<file path="src/rtl/pipeline_ctrl.sv">
// Stall/flush sequencer for the 5-stage pipeline: per-register hold/bubble controls plus PC redirect.
// Optional perf counters guarded by PIPE_CTRL_PERF_EN; outputs are combinational, state is registered.
module pipeline_ctrl #(
  parameter int ADDR_WIDTH       = 32,
  parameter int EXC_FLUSH_CYCLES = 2
) (
  input  logic                  clk,
  input  logic                  rst,
  input  logic                  if_stall_i,
  input  logic                  id_stall_i,
  input  logic                  ex_stall_i,
  input  logic                  mem_stall_i,
  input  logic                  br_taken_i,
  input  logic [ADDR_WIDTH-1:0] br_target_i,
  input  logic                  exc_i,
  input  logic [ADDR_WIDTH-1:0] exc_target_i,
  output logic [4:0]            stall_o,
  output logic [4:0]            flush_o,
  output logic                  redirect_o,
  output logic [ADDR_WIDTH-1:0] redirect_target_o
`ifdef PIPE_CTRL_PERF_EN
  ,
  output logic [31:0]           stall_cycles_o,
  output logic [31:0]           flush_events_o
`endif
);

  typedef enum logic [1:0] {S_RUN, S_PEND, S_FLUSH} state_t;

  localparam logic [3:0] FLUSH_INIT = 4'(EXC_FLUSH_CYCLES);

  state_t                r_state;
  logic [3:0]            r_cnt;
  logic [ADDR_WIDTH-1:0] r_tgt;
  logic                  r_pend_exc;

  state_t                w_nstate;
  logic [3:0]            w_ncnt;
  logic [ADDR_WIDTH-1:0] w_ntgt;
  logic                  w_npexc;
  logic [4:0]            w_stall;
  logic [4:0]            w_flush;
  logic                  w_redir;
  logic [ADDR_WIDTH-1:0] w_tgt_sel;
  logic                  w_down_stall;
  logic                  w_pc_load;

  assign w_down_stall = id_stall_i | ex_stall_i | mem_stall_i;

  always_comb begin
    w_stall   = 5'b00000;
    w_flush   = 5'b00000;
    w_redir   = 1'b0;
    w_tgt_sel = '0;
    w_nstate  = r_state;
    w_ncnt    = r_cnt;
    w_ntgt    = r_tgt;
    w_npexc   = r_pend_exc;
    if (exc_i) begin
      w_flush   = 5'b11110;
      w_redir   = 1'b1;
      w_tgt_sel = exc_target_i;
      if (if_stall_i) begin
        w_nstate = S_PEND;
        w_ntgt   = exc_target_i;
        w_npexc  = 1'b1;
      end else begin
        w_nstate = S_FLUSH;
        w_ncnt   = FLUSH_INIT;
        w_npexc  = 1'b0;
      end
    end else begin
      // Highest stalled stage wins: it holds everything upstream and bubbles itself.
      if (mem_stall_i) begin
        w_stall = 5'b01111;
        w_flush = 5'b10000;
      end else if (ex_stall_i) begin
        w_stall = 5'b00111;
        w_flush = 5'b01000;
      end else if (id_stall_i) begin
        w_stall = 5'b00011;
        w_flush = 5'b00100;
      end else if (if_stall_i) begin
        w_stall = 5'b00001;
        w_flush = 5'b00010;
      end
      case (r_state)
        S_RUN: begin
          // A branch under a downstream stall is dropped; ID presents it again.
          if (br_taken_i && !w_down_stall) begin
            if (!if_stall_i) begin
              w_redir    = 1'b1;
              w_tgt_sel  = br_target_i;
              w_flush[1] = 1'b1;
            end else begin
              w_nstate = S_PEND;
              w_ntgt   = br_target_i;
              w_npexc  = 1'b0;
            end
          end
        end
        S_PEND: begin
          w_redir   = 1'b1;
          w_tgt_sel = r_tgt;
          if (!w_stall[1]) w_flush[1] = 1'b1;
          if (!w_stall[0]) begin
            w_nstate = r_pend_exc ? S_FLUSH : S_RUN;
            w_ncnt   = r_pend_exc ? FLUSH_INIT : 4'd0;
            w_npexc  = 1'b0;
          end
        end
        S_FLUSH: begin
          w_flush[1] = 1'b1;
          if (!w_stall[1]) begin
            if (r_cnt <= 4'd1) begin
              w_nstate = S_RUN;
              w_ncnt   = 4'd0;
            end else begin
              w_ncnt = r_cnt - 4'd1;
            end
          end
        end
        default: w_nstate = S_RUN;
      endcase
    end
  end

  // The exception cycle itself does not load the PC when fetch is stalled; PEND repeats it.
  assign w_pc_load = w_redir && !w_stall[0] && !(exc_i && if_stall_i);

  assign stall_o           = rst ? 5'b00000 : w_stall;
  assign flush_o           = rst ? 5'b00000 : w_flush;
  assign redirect_o        = rst ? 1'b0 : w_redir;
  assign redirect_target_o = rst ? '0 : w_tgt_sel;

  always_ff @(posedge clk or posedge rst) begin
    if (rst) begin
      r_state    <= S_RUN;
      r_cnt      <= 4'd0;
      r_tgt      <= '0;
      r_pend_exc <= 1'b0;
    end else begin
      r_state    <= w_nstate;
      r_cnt      <= w_ncnt;
      r_tgt      <= w_ntgt;
      r_pend_exc <= w_npexc;
    end
  end

`ifdef PIPE_CTRL_PERF_EN
  logic [31:0] r_stall_cycles;
  logic [31:0] r_flush_events;

  always_ff @(posedge clk or posedge rst) begin
    if (rst) begin
      r_stall_cycles <= 32'd0;
      r_flush_events <= 32'd0;
    end else begin
      if (w_stall[0]) r_stall_cycles <= r_stall_cycles + 32'd1;
      if (w_pc_load)  r_flush_events <= r_flush_events + 32'd1;
    end
  end

  assign stall_cycles_o = r_stall_cycles;
  assign flush_events_o = r_flush_events;
`else
  logic w_unused;
  assign w_unused = w_pc_load;
`endif

endmodule

</file>
<file path="config.mk">
export PLATFORM = ihp-sg13g2
export DESIGN_NAME = pipeline_ctrl
export DESIGN_NICKNAME = d
export VERILOG_FILES = /design/src/rtl/pipeline_ctrl.sv
export SDC_FILE = /design/constraint.sdc
export NUM_CORES = 1
export LEC_CHECK = 0
export ABC_AREA = 1
export BUFFER_PORTS_ARGS = -buffer_cell sg13g2_buf_2
export CELL_PAD_IN_SITES_DETAIL_PLACEMENT = 1
export CELL_PAD_IN_SITES_GLOBAL_PLACEMENT = 1
export CORE_MARGIN = 24
export CORE_UTILIZATION = 43
export DETAILED_ROUTE_END_ITERATION = 16
export MAX_ROUTING_LAYER = Metal4
export PLACE_DENSITY = 0.95
export SLEW_MARGIN = 20
export SYNTH_ARGS = -nofsm -noshare
export SYNTH_HDL_FRONTEND = slang
export SYNTH_SLANG_ARGS = --single-unit
</file>
<file path="constraint.sdc">
create_clock -name clk -period 2.6 [get_ports clk]
set_input_delay 0.52 -clock clk [delete_from_list [all_inputs] [get_ports clk]]
set_output_delay 0.52 -clock clk [all_outputs]
set_load 0.1 [all_outputs]
</file>
==> results.tsv, run 1 <==
metric	value	unit
status	finished clean	
Port Buffers	112	
row count	30	
P per Cell Area	230	nW/µm²
Synth Cell Area	5900	µm²
Internal Power	0.00124	W
final cell count without fillers	587	
Die Wd	165	µm
pin count of the biggest net entering global routing	9	
vias in the first global route	3621	
peak fanout along the critical path	8	
pins over their fanout limit	0	
most common cell in the synthesized netlist	o21ai_1	
Most used DFF post-synth	dfrbpq_1	
Max Cap Viol	0	
Root Buffer	buf_4	
worst setup margin	0.286	ns
Final Cell Area	7620	µm²
switching pwr	0.000512	W
critical path arrival	1.79	ns
via count	3298	
WS Path Type	primary input to output port	
post-synth top area share	32.4	%
LEAKAGE	346	nW
syn avg cell area	13.3	µm²
Post-CTS Repair Setup Buffers	0	
skew final	0.00622	ns
htree depth	3	
Max-Slew Margin vs Limit	88.1	%
share of post-route cells with drive strength above 1	39.2	%
Post-CTS Hold Buffers	0	
CTS tree	done	
distinct cell type count after synthesis	28	
CP endpoint	redirect_target_o[17]	
fmax	0.432	GHz
Antenna diodes	0	
Final ANT Viol Nets	0	
Combinational Power Share	30.8	%
tap cells	0	
Clock Path Buffers	2	
crit-path max cell delay	0.23	ns
HP Class	flip-flop to flip-flop	
Layout Nets	660	
Fin Setup TNS	0	ns
Final Max Tran Viols	0	
GPL Wtd Cong	0.684	
area leader, netlist	dfrbpq_1	
Total GRT Usage	11.2	%
DP Wirelength	13800	µm
die area	27300	µm²
peak supply drop	4.38	mV
CP Capture Type	output port	
DR DRC count	0	
Final min period	2.31	ns
top cells by count, synth	70 x o21ai_1, 59 x inv_1, 39 x dfrbpq_1, 38 x nand2_1, 35 x nand2_2	
Worst Setup SP	mem_stall_i	
Sink Count	39	
sw frac	29.2	%
R2R Setup Slk	1.19	ns
register bit total from synthesis	39	
buffer and inverter count on the worst path	4	
CP top delay family	buffers and inverters	
Wirelength per Cell	27.6	µm
Filler cells	953	
first-pass GRT wire length	24700	µm
RSZ-0062 raised after global routing	no	
placed cell count	577	
iteration count of the initial detailed-routing pass	4	
Layout area overhead	29.2	%
depth of the worst register-to-register path	7	
worst-margin pin slew	0.298	ns
critical path's most frequent cell	buf_2	
I/O pin count	115	
power share of the clock group	15.3	%
Reg-to-Reg End	r_tgt[31]	
final count of negative-setup-slack endpoints	0	
Remaining Overflow, GRT	0	
Worst EP required	2.08	ns
Crit. path cell count	9	
initial core utilization	44.6	%
WHS Path Cells	2	
RR Startpoint	r_state[0]	
core area	13200	µm²
CTS Buf Count	9	
antenna violations before repair	0	
register area share after synthesis	32.4	%
largest cells by area after synthesis	dfrbpq_1 32%, o21ai_1 11%, a21oi_2 7.1%	
Critical Path Source Type	primary input	
placed cell area	7480	µm²
post-CTS resize count	0	
Reg power frac	53.9	%
crit share post-route	89.0	%
clock slew seen by the registers of the worst setup and hold paths	0.04	ns
final WL	16200	µm
DR vias/cell	5.62	
total chip power	0.00175	W
worst slack, placed	0.280	ns
Slowest-stage cell, CP	buf_2	
Gate Count Post-Synth	445	
Yosys Warn Count	1	
Clock Latency Late Sink	0.23	ns
critical-path cell list	buf_2, nor2_2, nand3_1, nor2_2, buf_2, buf_2, a21oi_2, nor2_2, buf_2	
DRT iter0 DRCs	195	
Final Hold Viols	0	
Die H	165	µm
==> layer usage <==
| metal | vias up | track usage (%) | wire length [µm] | share of wire, % |
|---|---|---|---|---|
| Metal1 | 1737 | - | - | - |
| Metal2 | 1495 | 20.7 | 8760 | 54 |
| Metal3 | 66 | 12.3 | 7070 | 44 |
| Metal4 | 0 | 0.354 | 383 | 2.4 |
| Metal5 | - | - | 0 | 0 |
==> cells in the final DEF, fill, tap and decap left out, types with 15 or more instances in the layout <==
cell | synthesis | layout
inv_1 | 59 | 60
buf_2 | 3 | 95
buf_1 | 11 | 45
buf_16 | 3 | 20
nand2_2 | 35 | 35
a21oi_2 | 29 | 29
a22oi_1 | 15 | 15
a21oi_1 | 26 | 26
o21ai_1 | 70 | 70
dfrbpq_1 | 39 | 39
nand2_1 | 38 | 38
nor2_2 | 17 | 17
nor2_1 | 33 | 33
==> worst reg2reg max path, stage delays in order, from the launching register on <==
cell and delay, ns:
dfrbpq_1 0.24, o21ai_1 0.11, nand3b_1 0.17, nand2_2 0.15, buf_1 0.22, buf_1 0.24
nand2b_2 0.08, o21ai_1 0.06
==> state kept, by name, summed over array words and instances, names as in the netlist <==
signal and cells:
r_tgt 32, r_cnt 4, r_state 2, r_pend_exc 1
==> per-stage QoR <==
stage / hold slack [ns] / util [%]
global placement: 0.268 / 56.6
floorplan: 0.254 / -
detailed placement: 0.274 / 56.6
CTS: 0.287 / 57.6
global route: 0.310 / 57.6
finish: 0.281 / 57.6
==> power groups by stage <==
stage / registers (W) / clock network, W / logic (W)
floorplan: 0.000944 / 0 / 0.000370
detailed placement: 0.000955 / 0 / 0.000539
finish: 0.000946 / 0.000268 / 0.000540
CTS: 0.000946 / 0.000273 / 0.000541
global placement: 0.000951 / 0 / 0.000514
global route: 0.000951 / 0.000301 / 0.000579
==> how the worst min path moves through the flow <==
stage                     startpoint  endpoint
final                       r_cnt[3]  r_cnt[3]
after global routing        r_cnt[3]  r_cnt[3]
after CTS                   r_cnt[3]  r_cnt[3]
after detailed placement    r_cnt[3]  r_cnt[3]
after global placement      r_cnt[3]  r_cnt[3]
after floorplan             r_cnt[3]  r_cnt[3]
==> kinds of logic after synthesis <==
kind of cell,Yosys count,synth area share [%]
compound gates,140,24.7
xor+xnor,2,0.492
buf+inv,92,14.8
flops,39,32.4
other cells,1,0.123
simple gates,171,27.5
==> layout make-up <==
cell class / instances / area [µm²] / share of cell area, %
Inverter: 63 / 357 / 4.69
Multi-Input combinational cell: 313 / 3100 / 40.7
Tie cell: 2 / 14.5 / 0.191
Sequential cell: 39 / 1910 / 25.1
Timing Repair Buffer: 160 / 2100 / 27.5
Clock buffer: 9 / 131 / 1.71
Clock inverter: 1 / 5.44 / 0.0714
(Power assumes the default switching activity.)
==> run 2, diff against run 1 <==
--- a/config.mk
+++ b/config.mk
@@ -6,6 +6,7 @@
 export NUM_CORES = 1
 export LEC_CHECK = 0
 export ABC_AREA = 1
+export ABC_CLOCK_PERIOD_IN_PS = 2600
 export BUFFER_PORTS_ARGS = -buffer_cell sg13g2_buf_2
 export CELL_PAD_IN_SITES_DETAIL_PLACEMENT = 1
 export CELL_PAD_IN_SITES_GLOBAL_PLACEMENT = 1
@@ -14,6 +15,7 @@
 export DETAILED_ROUTE_END_ITERATION = 16
 export MAX_ROUTING_LAYER = Metal4
 export PLACE_DENSITY = 0.95
+export SETUP_SLACK_MARGIN = 0.4
 export SLEW_MARGIN = 20
 export SYNTH_ARGS = -nofsm -noshare
 export SYNTH_HDL_FRONTEND = slang
==> run 2 against run 1 <==
Setup slack gained 0.18 ns. Clock power shrank 3%. Hold slack improved by 0.0096 ns. Critical path type unchanged. Highest routed layer unchanged.
==> results.tsv, run 2 (same netlist as run 1, synthesis figures left out) <==
metric	value	unit	change
commonest non-fill, non-tap cell in the layout	buf_2		
Total GRT Usage	11.3	%	+0.087 points
top sig layer	Metal4		
CP Capture Type	output port		
via count	3328		+0.91%
Combinational Power Share	29.9	%	-0.9 points
Final min period	2.13	ns	-0.182 ns
core area	13200	µm²	unchanged
LEAKAGE	349	nW	+0.96%
power share of the clock group	15.1	%	-0.2 points
I/O pin count	115		unchanged
Clock Latency Late Sink	0.23	ns	about the same
commonest cells after routing, fill and taps aside	105 x buf_2, 70 x o21ai_1, 59 x inv_1, 45 x buf_1, 39 x dfrbpq_1		
worst slack, placed	0.336	ns	+0.0556 ns
fmax	0.469	GHz	+8.6%
critical-path cell list	buf_2, buf_2, buf_1, buf_1, nor2b_1, nand2_2, a21oi_2, buf_2		
WS Path Type	primary input to output port		
skew final	0.00576	ns	-0.000456 ns
crit-path max cell delay	0.23	ns	about the same
DR vias/cell	5.61		-0.11%
placed cell count	580		+0.52%
Port Buffers	112		unchanged
tap cells	0		unchanged
RR Startpoint	r_state[0]		
max reg flops	32		unchanged
Biggest register	r_tgt		
vias in the first global route	3650		+0.80%
Die Wd	165	µm	unchanged
GPL Wtd Cong	0.704		+2.9%
htree depth	3		unchanged
top flop regs	r_tgt x32, r_cnt x4, r_state x2		
worst setup margin	0.468	ns	+0.182 ns
share of post-route cells with drive strength above 1	40.8	%	+1.6 points
pins over their fanout limit	0		unchanged
peak fanout along the critical path	7		-1
hold path startpoint	r_cnt[3]		
pin count of the biggest net entering global routing	9		unchanged
Clock Path Buffers	2		unchanged
Final ANT Viol Nets	0		unchanged
initial core utilization	44.6	%	unchanged
antenna violations before repair	0		unchanged
DP Wirelength	13800	µm	+0.59%
CTS tree	done		
final WL	16100	µm	-0.83%
critical path arrival	1.61	ns	-0.18 ns
final count of negative-setup-slack endpoints	0		unchanged
Antenna diodes	0		unchanged
DRT iter0 DRCs	168		-14%
die area	27300	µm²	unchanged
DR DRC count	0		unchanged
Layout area overhead	24.9	%	
switching pwr	0.000500	W	-2.2%
Max-Slew Margin vs Limit	88.5	%	+0.41 points
R2R Setup Slk	1.25	ns	+0.06 ns
sw frac	29.1	%	-0.071 points
Slowest-stage cell, CP	buf_2		
crit share post-route	82.0	%	-7.0 points
status	finished clean		
Metal3 wire length	7190	µm	+1.8%
Fin Setup TNS	0	ns	unchanged
worst-margin pin slew	0.288	ns	-0.0102 ns
Max Cap Viol	0		unchanged
area occupied by multi-input gates	3120	µm²	+0.64%
depth of the worst register-to-register path	9		+2
Reg area	1910	µm²	unchanged
Filler cells	998		+4.7%
P per Cell Area	234	nW/µm²	+1.4%
Metal2 Wirelength	8650	µm	-1.3%
Die H	165	µm	unchanged
critical path's most frequent cell	buf_2		
Final Hold Viols	0		unchanged
hold slack	0.290	ns	+0.00957 ns
Layout Nets	666		+0.91%
RSZ-0062 raised after global routing	no		
Reg power frac	55.0	%	+1.1 points
final cell count without fillers	593		+1.0%
Root Buffer	buf_4		
iteration count of the initial detailed-routing pass	4		unchanged
Wirelength per Cell	27.1	µm	-1.8%
Final Max Tran Viols	0		unchanged
Critical Path Source Type	primary input		
Internal Power	0.00122	W	-1.8%
row count	30		unchanged
first-pass GRT wire length	24900	µm	+0.82%
CTS Buf Count	9		unchanged
Reg-to-Reg End	r_cnt[0]		
Min-Delay Endpoint	r_cnt[3]		
clock slew seen by the registers of the worst setup and hold paths	0.04	ns	about the same
Sink Count	39		unchanged
WHS Path Cells	2		unchanged
Worst EP required	2.08	ns	about the same
HP Class	flip-flop to flip-flop		
Remaining Overflow, GRT	0		unchanged
peak supply drop	2.74	mV	-37%
wire length on Metal4	235	µm	-39%
run 2: how the worst max path moves through the flow:
stage | to | slack, ns | startpoint
finish | redirect_target_o[7] | 0.47 | exc_i
global route | redirect_target_o[23] | 0.40 | mem_stall_i
CTS | redirect_target_o[18] | 0.41 | mem_stall_i
detailed placement | redirect_target_o[9] | 0.34 | mem_stall_i
global placement | redirect_target_o[6] | 0.37 | mem_stall_i
floorplan | redirect_o | 0.39 | mem_stall_i
run 2: layer usage:
| metal | vias to the layer above | global-route usage (%) |
|---|---|---|
| Metal1 | 1755 | - |
| Metal2 | 1520 | 20.5 |
| Metal3 | 53 | 13.0 |
| Metal4 | 0 | 0 |
| Metal5 | - | - |
run 2: area by class of cell:
| type | instances | share of cell area [%] |
|---|---|---|
| tie cells | 2 | 0.197 |
| inverters | 63 | 4.88 |
| repair buffers | 166 | 24.7 |
| clock inverters | 1 | 0.0739 |
| clock buffers | 9 | 1.77 |
| multi-input cells | 313 | 42.4 |
| flip-flops and latches | 39 | 25.9 |
run 2: critical path, delay by kind of cell:
family                 cells  cell delay (ns)
AOI/OAI and AO/OA          1             0.07
buffers and inverters      5             0.76
and+or+nand+nor            2             0.26
run 2: per-stage QoR:
step / power (W) / cell area [µm²] / utilization, %
after CTS: 0.00173 / 7340 / 55.5
after floorplan: 0.00131 / 5920 / -
after global placement: 0.00144 / 7180 / 54.3
final: 0.00172 / 7370 / 55.7
after global routing: 0.00180 / 7370 / 55.7
after detailed placement: 0.00147 / 7180 / 54.3
run 2: power groups by stage:
stage	logic (W)	registers, W	clock network (W)
3_5_place_dp	0.000513	0.000953	0
2_1_floorplan	0.000371	0.000944	0
4_1_cts	0.000515	0.000945	0.000269
6_report	0.000515	0.000946	0.000260
3_3_place_gp	0.000488	0.000950	0
5_1_grt	0.000555	0.000951	0.000294
run 2: repair_timing:
item                       4_1_cts  5_1_grt
gates resized for setup          2        3
setup endpoints to repair       16       22
pin swaps                        1        1
hold buffers                     0        0
setup buffers                    2        1
==> run 3, diff against run 2 <==
--- a/config.mk
+++ b/config.mk
@@ -5,16 +5,16 @@
 export SDC_FILE = /design/constraint.sdc
 export NUM_CORES = 1
 export LEC_CHECK = 0
-export ABC_AREA = 1
-export ABC_CLOCK_PERIOD_IN_PS = 2600
+export ABC_AREA = 0
+export ABC_CLOCK_PERIOD_IN_PS = 1900
 export BUFFER_PORTS_ARGS = -buffer_cell sg13g2_buf_2
 export CELL_PAD_IN_SITES_DETAIL_PLACEMENT = 1
 export CELL_PAD_IN_SITES_GLOBAL_PLACEMENT = 1
 export CORE_MARGIN = 24
-export CORE_UTILIZATION = 43
+export CORE_UTILIZATION = 36
 export DETAILED_ROUTE_END_ITERATION = 16
 export MAX_ROUTING_LAYER = Metal4
-export PLACE_DENSITY = 0.95
+export PLACE_DENSITY = 0.87
 export SETUP_SLACK_MARGIN = 0.4
 export SLEW_MARGIN = 20
 export SYNTH_ARGS = -nofsm -noshare
==> constraint.sdc (replaced) <==
create_clock -name clk -period 1.9 [get_ports clk]
set_input_delay 0.38 -clock clk [delete_from_list [all_inputs] [get_ports clk]]
set_output_delay 0.38 -clock clk [all_outputs]
set_load 0.1 [all_outputs]
==> run 3 against run 2 <==
Critical path depth unchanged. Global-route usage is 0.83 points lower. Hold slack gained 0.027 ns. Highest routed layer unchanged. Via count is 12% lower. Clock skew down 0.0028 ns.
==> results.tsv, run 3 <==
metric	value	unit	change
status	finished clean		
syn avg cell area	16.6	µm²	+25%
Post-CTS Hold Buffers	0		unchanged
largest cells by area after synthesis	dfrbpq_1 39%, mux2_1 23%, a21oi_1 7.6%		
top cells by count, synth	61 x mux2_1, 41 x a21oi_1, 39 x dfrbpq_1, 36 x nand2_1, 32 x a22oi_1		
Wirelength per Cell	34.1	µm	+26%
Clock Latency Late Sink	0.22	ns	about the same
Final min period	1.78	ns	
top flop regs	r_tgt x32, r_cnt x4, r_state x2		
GPL Wtd Cong	0.671		-4.7%
area leader, netlist	dfrbpq_1		
Clock Path Buffers	2		unchanged
register bit total from synthesis	39		unchanged
via count	2940		-12%
post-synth top area share	38.9	%	+6.5 points
antenna violations before repair	0		unchanged
Max Cap Viol	0		unchanged
Root Buffer	buf_4		
fmax	0.563	GHz	
Port Buffers	112		unchanged
CP top delay family	simple AND/OR/NAND/NOR gates		
Worst Setup SP	mem_stall_i		
commonest non-fill, non-tap cell in the layout	buf_2		
worst slack, placed	0.0527	ns	-0.283 ns
CP endpoint	redirect_target_o[27]		
CP Capture Type	output port		
Layout Nets	550		-17%
peak fanout along the critical path	8		+1
buffer and inverter count on the worst path	4		-1
share of post-route cells with drive strength above 1	51.2	%	+10 points
Sink Count	39		unchanged
DRT iter0 DRCs	163		-3.0%
crit-path max cell delay	0.25	ns	+0.02 ns
hold slack	0.318	ns	+0.0271 ns
Critical Path Source Type	primary input		
Synth Cell Area	4920	µm²	-17%
DR vias/cell	6.16		+9.8%
Worst EP required	1.52	ns	-0.56 ns
Die H	165	µm	-0.14%
peak supply drop	3.11	mV	+13%
RSZ-0062 raised after global routing	yes		
RR Startpoint	r_state[1]		
Reg-to-Reg End	r_tgt[28]		
Remaining Overflow, GRT	0		unchanged
initial core utilization	37.2	%	-7.4 points
depth of the worst register-to-register path	15		+6
skew final	0.00299	ns	-0.00278 ns
Final Cell Area	8590	µm²	+17%
crit share post-route	93.5	%	
CTS Buf Count	9		unchanged
CTS tree	done		
worst-margin pin slew	0.276	ns	-0.0123 ns
commonest cells after routing, fill and taps aside	86 x buf_2, 61 x mux2_1, 44 x buf_1, 42 x buf_16, 37 x dfrbpq_1		
critical path arrival	1.40	ns	-0.21 ns
placed cell area	7650	µm²	+6.6%
final count of negative-setup-slack endpoints	0		unchanged
WS Path Type	primary input to output port		
Final Hold Viols	0		unchanged
LEAKAGE	344	nW	-1.5%
pins over their fanout limit	0		unchanged
Layout area overhead	74.8	%	
Yosys Warn Count	1		unchanged
iteration count of the initial detailed-routing pass	4		unchanged
Most used DFF post-synth	dfrbpq_1		
tap cells	0		unchanged
Slowest-stage cell, CP	and4_2		
most common cell in the synthesized netlist	mux2_1		
Final Max Tran Viols	0		unchanged
Antenna diodes	0		unchanged
core area	13200	µm²	unchanged
Biggest register	r_tgt		
Gate Count Post-Synth	297		-33%
vias in the first global route	3141		-14%
Crit. path cell count	8		unchanged
R2R Setup Slk	0.17	ns	-1.08 ns
DR DRC count	0		unchanged
P per Cell Area	288	nW/µm²	+23%
Max-Slew Margin vs Limit	89.0	%	+0.49 points
max reg flops	32		unchanged
row count	30		unchanged
htree depth	3		unchanged
clock slew seen by the registers of the worst setup and hold paths	0.04	ns	about the same
DP Wirelength	12400	µm	-10%
worst setup margin	0.124	ns	-0.345 ns
final WL	16300	µm	+1.2%
die area	27200	µm²	-0.28%
total chip power	0.00247	W	+44%
first-pass GRT wire length	23000	µm	-7.6%
critical path's most frequent cell	buf_16		
pin count of the biggest net entering global routing	9		unchanged
Fin Setup TNS	0	ns	unchanged
distinct cell type count after synthesis	31		+11%
WHS Path Cells	2		unchanged
Die Wd	165	µm	-0.14%
register area share after synthesis	38.9	%	+6.5 points
Total GRT Usage	10.5	%	-0.83 points
I/O pin count	115		unchanged
Final ANT Viol Nets	0		unchanged
critical-path cell list	buf_16, nor4_2, and4_2, buf_8, buf_1, nand2_2, a21oi_2, buf_16		
HP Class	flip-flop to flip-flop		
## run 3: cell count changes in the layout (fill, tap and decap cells not counted), moves of 19 or more
cell	change
nor2_1	-26
mux2_1	+61
buf_2	-19
a21oi_1	-19
inv_1	-52
buf_16	+34
o21ai_1	-64
nand2_1	-31
## run 3: worst reg2reg max path, stage delays in order (launching register included)
cell and delay, ns:
dfrbpq_2 0.20, nor4_2 0.20, buf_1 0.12, buf_1 0.07, buf_2 0.07, buf_2 0.07
buf_1 0.07, buf_1 0.07, buf_1 0.07, buf_2 0.09, a21oi_2 0.06, nor2_2 0.08
buf_8 0.11, buf_16 0.09, buf_1 0.08, mux2_2 0.17
## run 3: worst min-delay path by stage
stage / startpoint / to
2_1_floorplan: r_cnt[3] / r_cnt[3]
3_3_place_gp: r_cnt[3] / r_cnt[3]
3_5_place_dp: r_cnt[1] / r_cnt[1]
4_1_cts: r_cnt[1] / r_cnt[1]
5_1_grt: r_tgt[26] / r_tgt[26]
6_report: r_cnt[3] / r_cnt[3]
## run 3: logic make-up (layout without fill, tap and decap cells)
family / count (synthesis) / after routing / share of synthesized area [%]
compound gates: 83 / 83 / 16.8
simple gates: 77 / 77 / 13.8
buf+inv: 33 / 212 / 6.68
other cells: 1 / 2 / 0.148
mux: 64 / 64 / 23.7
flops: 39 / 39 / 38.9
## run 3: metrics by stage
| stage | utilization [%] | std cells |
|---|---|---|
| floorplan | - | 298 |
| global placement | 57.9 | 439 |
| detailed placement | 57.9 | 439 |
| CTS | 61.6 | 464 |
| global route | 65.0 | 477 |
| finish | 65.0 | 477 |
## run 3: layout make-up
cell class | instances | area, µm²
tie | 2 | 14.5
sequential | 39 | 1910
clock buffer | 9 | 131
multi-input combinational | 224 | 3010
clock inverter | 1 | 5.44
inverter | 7 | 43.5
timing repair buffer | 195 | 3470
fill | 808 | 4630
## run 3: timing repair
action,4_1_cts,5_1_grt
pin swaps,25,19
setup buffers,15,13
gates resized for setup,49,40
endpoints found under the setup margin,34,74
## run 3: metal layers
metal,wire length (µm),GRT usage (%),part of all wire [%]
Metal5,0,-,0
Metal3,6540,11.0,40
Metal2,9330,20.4,57
Metal4,407,0,2.5
## run 3: report_power, final
| group | internal, W | switching [W] |
|---|---|---|
| combinational | 0.000403 | 0.000407 |
| sequential | 0.00126 | 0.0000519 |
| clock | 0.000175 | 0.000181 |
| total | 0.00183 | 0.000640 |
